[src/rtl/pipe_hazard_ctrl.sv]
// Hazard and sequencing control for the IF/ID register and PC front end.
// Optional performance counters are enabled with `define PERF_CNT_EN.
//
// Ports:
//   clk, rst           - core clock, synchronous active-high reset
//   start, halt        - begin execution (IDLE/HALTED) / stop execution
//   rs1_raddr,
//   rs2_raddr          - ID-stage source register addresses
//   rd_waddr_EX,
//   mem_read_EX        - EX-stage destination register and load flag
//   branch_taken_EX    - EX-stage branch/jump resolved taken
//   imem_ready         - instruction memory data valid this cycle
//   dmem_busy          - data memory multi-cycle access in progress
//   pc_running         - 0 forces IF/ID contents to zero
//   keep_instr         - IF/ID holds its instruction
//   pc_stall, pc_sel   - PC hold / load PC from branch target
//   flush_EX           - bubble into ID/EX
//   stall_all          - freeze every pipeline register
//   state_o            - current FSM state (debug)
//   stall_cycles,
//   flush_count        - saturating perf counters (0 when PERF_CNT_EN undefined)
module pipe_hazard_ctrl #(
    parameter int unsigned BOOT_CYCLES = 2,
    parameter int unsigned CNT_W       = 16
) (
    input  logic             clk,
    input  logic             rst,
    input  logic             start,
    input  logic             halt,
    input  logic [4:0]       rs1_raddr,
    input  logic [4:0]       rs2_raddr,
    input  logic [4:0]       rd_waddr_EX,
    input  logic             mem_read_EX,
    input  logic             branch_taken_EX,
    input  logic             imem_ready,
    input  logic             dmem_busy,
    output logic             pc_running,
    output logic             keep_instr,
    output logic             pc_stall,
    output logic             pc_sel,
    output logic             flush_EX,
    output logic             stall_all,
    output logic [2:0]       state_o,
    output logic [CNT_W-1:0] stall_cycles,
    output logic [CNT_W-1:0] flush_count
);

    typedef enum logic [2:0] {
        IDLE   = 3'd0,
        BOOT   = 3'd1,
        RUN    = 3'd2,
        FLUSH  = 3'd3,
        HALTED = 3'd4
    } state_e;

    localparam int unsigned BW = (BOOT_CYCLES > 2) ? $clog2(BOOT_CYCLES) : 1;
    localparam logic [BW-1:0] BOOT_INIT =
        (BOOT_CYCLES > 0) ? BW'(BOOT_CYCLES - 1) : '0;

    state_e          state_q, state_d;
    logic   [BW-1:0] cnt_q, cnt_d;
    logic            load_use;
    logic            start_clr;
    logic            flush_enter;

    // x0 is never written, so it can never be a real dependency.
    assign load_use = mem_read_EX && (rd_waddr_EX != 5'd0) &&
                      ((rd_waddr_EX == rs1_raddr) ||
                       (rd_waddr_EX == rs2_raddr));

    always_ff @(posedge clk) begin
        if (rst) begin
            state_q <= IDLE;
            cnt_q   <= '0;
        end else begin
            state_q <= state_d;
            cnt_q   <= cnt_d;
        end
    end

    always_comb begin
        state_d     = state_q;
        cnt_d       = cnt_q;
        pc_running  = 1'b0;
        keep_instr  = 1'b0;
        pc_stall    = 1'b0;
        pc_sel      = 1'b0;
        flush_EX    = 1'b0;
        stall_all   = 1'b0;
        start_clr   = 1'b0;
        flush_enter = 1'b0;
        unique case (state_q)
            IDLE, HALTED: begin
                if (state_q == HALTED) begin
                    pc_stall = 1'b1;
                end
                if (start) begin
                    start_clr = 1'b1;
                    cnt_d     = BOOT_INIT;
                    state_d   = (BOOT_CYCLES == 0) ? RUN : BOOT;
                end
            end
            BOOT: begin
                pc_stall = 1'b1;
                if (cnt_q == '0) begin
                    state_d = RUN;
                end else begin
                    cnt_d = cnt_q - 1'b1;
                end
            end
            RUN: begin
                pc_running = 1'b1;
                if (halt) begin
                    pc_running = 1'b0;
                    state_d    = HALTED;
                end else if (dmem_busy) begin
                    // Whole pipe frozen; a pending branch waits for this.
                    stall_all  = 1'b1;
                    keep_instr = 1'b1;
                    pc_stall   = 1'b1;
                end else if (branch_taken_EX) begin
                    pc_sel      = 1'b1;
                    flush_EX    = 1'b1;
                    flush_enter = 1'b1;
                    state_d     = FLUSH;
                end else if (load_use || !imem_ready) begin
                    keep_instr = 1'b1;
                    pc_stall   = 1'b1;
                    flush_EX   = 1'b1;
                end
            end
            FLUSH: begin
                pc_running = 1'b1;
                if (halt) begin
                    pc_running = 1'b0;
                    state_d    = HALTED;
                end else if (dmem_busy) begin
                    stall_all  = 1'b1;
                    keep_instr = 1'b1;
                    pc_stall   = 1'b1;
                end else begin
                    // Squash the wrong-path fetch made during the redirect.
                    flush_EX = 1'b1;
                    state_d  = RUN;
                end
            end
            default: begin
                state_d = IDLE;
            end
        endcase
    end

    assign state_o = state_q;

`ifdef PERF_CNT_EN
    logic [CNT_W-1:0] stall_q, stall_d;
    logic [CNT_W-1:0] flush_q, flush_d;

    always_comb begin
        stall_d = stall_q;
        flush_d = flush_q;
        if (start_clr) begin
            stall_d = '0;
            flush_d = '0;
        end else begin
            if (keep_instr && (stall_q != '1)) begin
                stall_d = stall_q + 1'b1;
            end
            if (flush_enter && (flush_q != '1)) begin
                flush_d = flush_q + 1'b1;
            end
        end
    end

    always_ff @(posedge clk) begin
        if (rst) begin
            stall_q <= '0;
            flush_q <= '0;
        end else begin
            stall_q <= stall_d;
            flush_q <= flush_d;
        end
    end

    assign stall_cycles = stall_q;
    assign flush_count  = flush_q;
`else
    logic unused_perf;
    assign unused_perf  = start_clr ^ flush_enter;
    assign stall_cycles = '0;
    assign flush_count  = '0;
`endif

endmodule

[config.mk]
export PLATFORM = ihp-sg13g2
export DESIGN_NAME = pipe_hazard_ctrl
export DESIGN_NICKNAME = d
export VERILOG_FILES = /design/src/rtl/pipe_hazard_ctrl.sv
export SDC_FILE = /design/constraint.sdc
export NUM_CORES = 1
export LEC_CHECK = 0
export ABC_CLOCK_PERIOD_IN_PS = 900
export BUFFER_PORTS_ARGS = -buffer_cell sg13g2_buf_4
export CAP_MARGIN = 20
export CORE_AREA = 35 35 98 101
export DETAILED_ROUTE_END_ITERATION = 16
export DIE_AREA = 0 0 133 136
export PLACE_DENSITY_LB_ADDON = 0.15
export SYNTH_ARGS = -nofsm -noshare
export SYNTH_HDL_FRONTEND = slang
export SYNTH_SLANG_ARGS = --single-unit
[constraint.sdc]
create_clock -name clk -period 0.9 [get_ports clk]
set_clock_uncertainty 0.1 [all_clocks]
set_input_delay 0.09 -clock clk [delete_from_list [all_inputs] [get_ports clk]]
set_output_delay 0.09 -clock clk [all_outputs]
set_load 0.02 [all_outputs]
==> results of run 1 <==
## cells by family (layout without fill, tap and decap cells)
| family | after synthesis | after routing |
|---|---|---|
| AOI/OAI and AO/OA | 16 | 16 |
| and+or+nand+nor | 23 | 23 |
| DFF | 4 | 4 |
| buffers and inverters | 40 | 61 |
| xor gates and xnor gates | 11 | 11 |
| other | 2 | 36 |
## per-layer routing
metal / vias up / wire length [um] / GRT usage [%]
Metal5: - / 0 / 0
Metal4: 0 / 15 / 0
Metal3: 4 / 2160 / 5.71
Metal2: 294 / 2300 / 7.73
Metal1: 361 / - / -
## synth_stat cells, drive strengths merged, types with 2 or more instances
cell type / n / area [um^2]
o21ai: 8 / 72.6
nand3b: 2 / 25.4
a21oi: 4 / 36.3
inv: 8 / 45.4
nor2: 5 / 39.9
dfrbpq: 4 / 196
buf: 32 / 232
xor2: 11 / 160
or2: 3 / 27.2
nor3: 6 / 61.7
a221oi: 2 / 29.0
nor4: 2 / 32.7
## path summary, 6_finish.rpt
path | cells past startpoint | start | end
worst max-delay path | 6 | state_o[2] | flush_EX
worst min-delay path | 4 | halt | state_o[2]
worst max register to register | 5 | state_o[2] | state_o[0]
worst min register to register | 2 | cnt_q | cnt_q
## worst register-to-register path, stage delays in order, from the launching register on
cell	delay (ps)
dfrbpq_2	180
nand2b_2	120
buf_1	90
nor4_2	140
o21ai_1	100
a221oi_1	150
## registers in the layout, indices dropped and copies added, names as in the netlist
register	count
cnt_q	1
state_o	3
## metrics by stage
stage	TNS (ps)	util, %
after global routing	-1680	47.1
after detailed placement	-336	42.3
after floorplan	-492	-
after global placement	-335	42.3
after CTS	-1200	45.1
final	-1180	47.1
## cell type report
type | instances | area (um^2) | area share, %
clock buffer | 3 | 27.2 | 1.52
inverter | 8 | 45.4 | 2.53
multi-input combinational | 50 | 581 | 32.4
sequential | 4 | 201 | 11.2
tie | 36 | 261 | 14.6
timing repair buffer | 50 | 675 | 37.7
## what timing repair did
action / 4_1_cts / 5_1_grt
setup buffers: 4 / 5
gates resized for setup: 9 / 6
hold buffers: 1 / 0
hold endpoints to repair: 4 / 0
pin swaps: 3 / 6
endpoints found under the setup margin: 8 / 8
## power by group through the flow
| stage | clock (W) | sequential, W | combinational [W] |
|---|---|---|---|
| floorplan | 0 | 0.000323 | 0.000225 |
| global placement | 0 | 0.000307 | 0.000413 |
| detailed placement | 0 | 0.000307 | 0.000416 |
| CTS | 0.000117 | 0.000307 | 0.000445 |
| global route | 0.000124 | 0.000308 | 0.000538 |
| finish | 0.000113 | 0.000305 | 0.000498 |
==> results_dict.tcl, run 1 <==
set metrics [dict create \
    status "complete, but fails checks" \
    violations "negative setup slack" \
    ys_warn_count 1 \
    antenna_found_initial 0 \
    grt.total_usage_pct 3.30 \
    vias 659 \
    synth_compound_area_share_pct 15.4 \
    cts_tree "built" \
    syn_inst 96 \
    rrSetupSlack_ps -130 \
    fillerInstances 251 \
    p_leak_nw 137 \
    p_int_w 0.000589 \
    ios 64 \
    drt-wirelength-per-cell_um 29.6 \
    crit_path_cell_trace "nand2b_2 > buf_1 > nor3_2 > nand2_1 > o21ai_1 > buf_4" \
    synth_comb_area_leader "buffers and inverters" \
    power_density_mw_per_mm2 511 \
    worstPathArrival_ps 960 \
    muxShareOfSynthArea_pct 0 \
    irDropWorstVdd_uv 2270 \
    setup_viol 7 \
    relSlewSlack_pct 93.5 \
    cts_sinks 4 \
    syn_to_final_growth_pct 71.1 \
    drv_fanout 0 \
    port_buffers 31 \
    drv_slew 0 \
    first_pass_iters 2 \
    switching_share_pct 35.7 \
    grt-ovfl-total 0 \
    first_iter_violations 17 \
    yosysSeqAreaShare_pct 18.7 \
    design_area_mm2 0.00179 \
    cp-end-kind "primary output" \
    synth_xor_area_share_pct 15.3 \
    grt_max_degree 8 \
    layout_common_cells "32 x tielo, 28 x buf_4, 11 x xor2_1, 10 x buf_2, 10 x buf_1" \
    first_global_vias 750 \
    drc 0 \
    layout_commonest_cell "tielo" \
    cp-start-kind "flip-flop" \
    criticalPathCategory "reg -> out" \
    gp_congestion 0.548 \
    grt_pass1_wl_um 6050 \
    cp_data_required_time_ps 710 \
    n_antenna_cell 0 \
    htree_levels 1 \
    layout_setup_ws_ps -251 \
    p_seq_share_pct 33.3 \
    cp_slowest_cell "dfrbpq_2" \
    rows 16 \
    post_synth_and_or_nand_nor_area_fraction_pct 22.7 \
    rsz0062_at_grt "yes" \
    routed_wl_um 4480 \
    clkPwrFrac_pct 12.4 \
    place_inst 141 \
    dp_hpwl_um 4020 \
    fin_cells 151 \
    antenna_left 0 \
    dieHeight_um 136 \
    fin_crit_ps 1150 \
    syn_area_mm2 0.00105 \
    final_hold_viol_count 0 \
    fin_crit_sh_pct 128 \
    detailedPlace.worstSlack_ps -102 \
    core_area_mm2 0.00380 \
    clockBufferDepth 2 \
    die_area_mm2 0.0181 \
    nets 176 \
    fin_hold_ws_ps 139 \
    maxCapViolations 0 \
    ys.flop_type "dfrbpq_1" \
    p_switching_w 0.000327 \
    ys_ff_latch 4 \
    combPwrFrac_pct 54.4 \
    yosysUniqueCellTypes 25 \
    cts_buffers 3 \
    die_w_um 133 \
    path_clk_slew_ps 30 \
    min_path_type "in -> reg" \
    vias_per_cell 4.36 \
    cp_max_fo 4 \
    path_buf_inv 2 \
    worst_slew_pin_slew_ps 164 \
    root_buffer "buf_2" \
    p_total_w 0.000916 \
    insertion_delay_ps 140 \
    start_util_pct 27.5 \
    avgSynthCellArea_um2 10.9 \
    placed_area_mm2 0.00161 \
    nWellTaps 0 \
    max_freq_ghz 0.869 \
    cpLargestDelayFamily "simple AND/OR/NAND/NOR gates" \
    drive_gt1_share_pct 35.1 \
    max_stage_delay_ps 180 \
]
(Power assumes the default switching activity.)
==> run 2, diff against run 1 <==
--- a/config.mk
+++ b/config.mk
@@ -9,9 +9,11 @@
 export BUFFER_PORTS_ARGS = -buffer_cell sg13g2_buf_4
 export CAP_MARGIN = 20
 export CORE_AREA = 35 35 98 101
+export CTS_BUF_LIST = sg13g2_buf_16
 export DETAILED_ROUTE_END_ITERATION = 16
 export DIE_AREA = 0 0 133 136
 export PLACE_DENSITY_LB_ADDON = 0.15
+export REMOVE_ABC_BUFFERS = 1
 export SYNTH_ARGS = -nofsm -noshare
 export SYNTH_HDL_FRONTEND = slang
 export SYNTH_SLANG_ARGS = --single-unit
==> run 2 against run 1 <==
The flow still finishes with violations (negative setup slack). Combinational power shrank 5.6%. First-iteration DRC count up 47%. Via count fell by 5.6%. Worst hold slack got worse by 120 ps. Count of clock-buffer cells in the layout unchanged. Global-route usage shrank 0.36 points. Fmax rose by 6.4%. Sequential power about the same. Critical path type unchanged. Critical endpoint is now pc_sel. Largest cell class unchanged.
==> results_dict.tcl, run 2 (synthesized netlist as in run 1, its figures left out) <==
set metrics [dict create \
    status "complete, but fails checks" \
    violations "negative setup slack" \
    root_buffer "buf_16" \
    power_density_mw_per_mm2 732 \
    first_pass_iters 3 \
    cts_buffers 3 \
    rows 16 \
    maxCapViolations 0 \
    first_global_vias 677 \
    p_total_w 0.00135 \
    drc 0 \
    p_leak_nw 137 \
    worstPathArrival_ps 890 \
    crit_path_cell_trace "nand2b_2 > buf_1 > nor4_2 > and2_1 > buf_8" \
    dieHeight_um 136 \
    vias 622 \
    drv_slew 0 \
    antenna_left 0 \
    ios 64 \
    drt-wirelength-per-cell_um 27.2 \
    fin_crit_ps 1080 \
    final_hold_viol_count 0 \
    largest_reg_flops 3 \
    layout_setup_ws_ps -182 \
    layout_common_cells "32 x tielo, 29 x buf_4, 13 x buf_1, 11 x xor2_1, 8 x o21ai_1" \
    detailedPlace.worstSlack_ps -128 \
    nWellTaps 0 \
    relSlewSlack_pct 93.7 \
    vias_per_cell 4.15 \
    syn_to_final_growth_pct 76.1 \
    cp-end-kind "primary output" \
    core_area_mm2 0.00380 \
    cts_sinks 4 \
    nets 175 \
    first_iter_violations 25 \
    cp-start-kind "flip-flop" \
    drive_gt1_share_pct 32.7 \
    rsz0062_at_grt "yes" \
    setup_viol 6 \
    grt_max_degree 8 \
    design_area_mm2 0.00184 \
    htree_levels 1 \
    min_path_type "in -> reg" \
    rrSetupSlack_ps -120 \
    port_buffers 31 \
    antenna_found_initial 0 \
    max_freq_ghz 0.924 \
    n_antenna_cell 0 \
    grt.total_usage_pct 2.94 \
    criticalPathCategory "reg -> out" \
    start_util_pct 27.5 \
    path_clk_slew_ps 20 \
    fin_hold_ws_ps 14.4 \
    irDropWorstVdd_uv 12100 \
    grt-ovfl-total 0 \
    cts_tree "built" \
    worst_slew_pin_slew_ps 157 \
    cp_slowest_cell "dfrbpq_2" \
    fin_crit_sh_pct 120 \
    max_stage_delay_ps 170 \
    insertion_delay_ps 120 \
    placed_area_mm2 0.00162 \
    dp_hpwl_um 3820 \
    gp_congestion 0.577 \
    layout_commonest_cell "tielo" \
    clockBufferDepth 2 \
    grt_pass1_wl_um 5280 \
    cp_max_fo 5 \
    die_w_um 133 \
    cp_data_required_time_ps 710 \
    routed_wl_um 4080 \
    drv_fanout 0 \
    die_area_mm2 0.0181 \
]
## run 2: changes by cell type in the layout (fill, tap and decap cells not counted), sizes merged
cell	before	now
dlygate4sd3	1	0
## run 2: stage by stage
step / utilization (%) / setup TNS (ps) / std cells
floorplan: - / -723 / 98
global placement: 42.7 / -373 / 143
detailed placement: 42.7 / -437 / 143
CTS: 47.8 / -932 / 150
global route: 48.5 / -1440 / 150
finish: 48.5 / -962 / 150
## run 2: area by class of cell
cell class                      count  area, um^2
Clock buffer                        3         136
Fill cell                         234        1960
Inverter                            8        45.4
Multi-Input combinational cell     50         579
Sequential cell                     4         200
Tie cell                           36         261
Timing Repair Buffer               49         622
## run 2: repair_timing
item	in CTS	in global routing
cloned	0	0
pin swaps	3	8
setup buffers	4	2
setup endpoints to repair	8	9
resized for setup	5	5
hold buffers	0	0
## run 2: final timing paths
check / endpoint / from / cells past startpoint
worst max-delay path: pc_sel / state_o[2] / 5
worst min-delay path: state_o[2] / rst / 2
worst max register to register: state_o[0] / state_o[2] / 5
worst min register to register: cnt_q / cnt_q / 2
## run 2: routing by layer
layer	global-route usage, %	vias up	wire [um]
Metal3	5.90	0	2210
Metal5	0	-	0
Metal1	-	361	-
Metal4	0	0	0
Metal2	5.83	261	1860
## run 2: power breakdown
part           switching (W)  internal (W)  total (W)
registers          0.0000188      0.000286   0.000305
logic               0.000243      0.000228   0.000470
clock network      0.0000918      0.000483   0.000575
total               0.000353      0.000997    0.00135
## run 2: critical path, delay by kind of cell, from the launching register on
| kind | cells | cell delay [ps] |
|---|---|---|
| flops | 1 | 170 |
| simple gates | 3 | 430 |
| buf+inv | 2 | 170 |
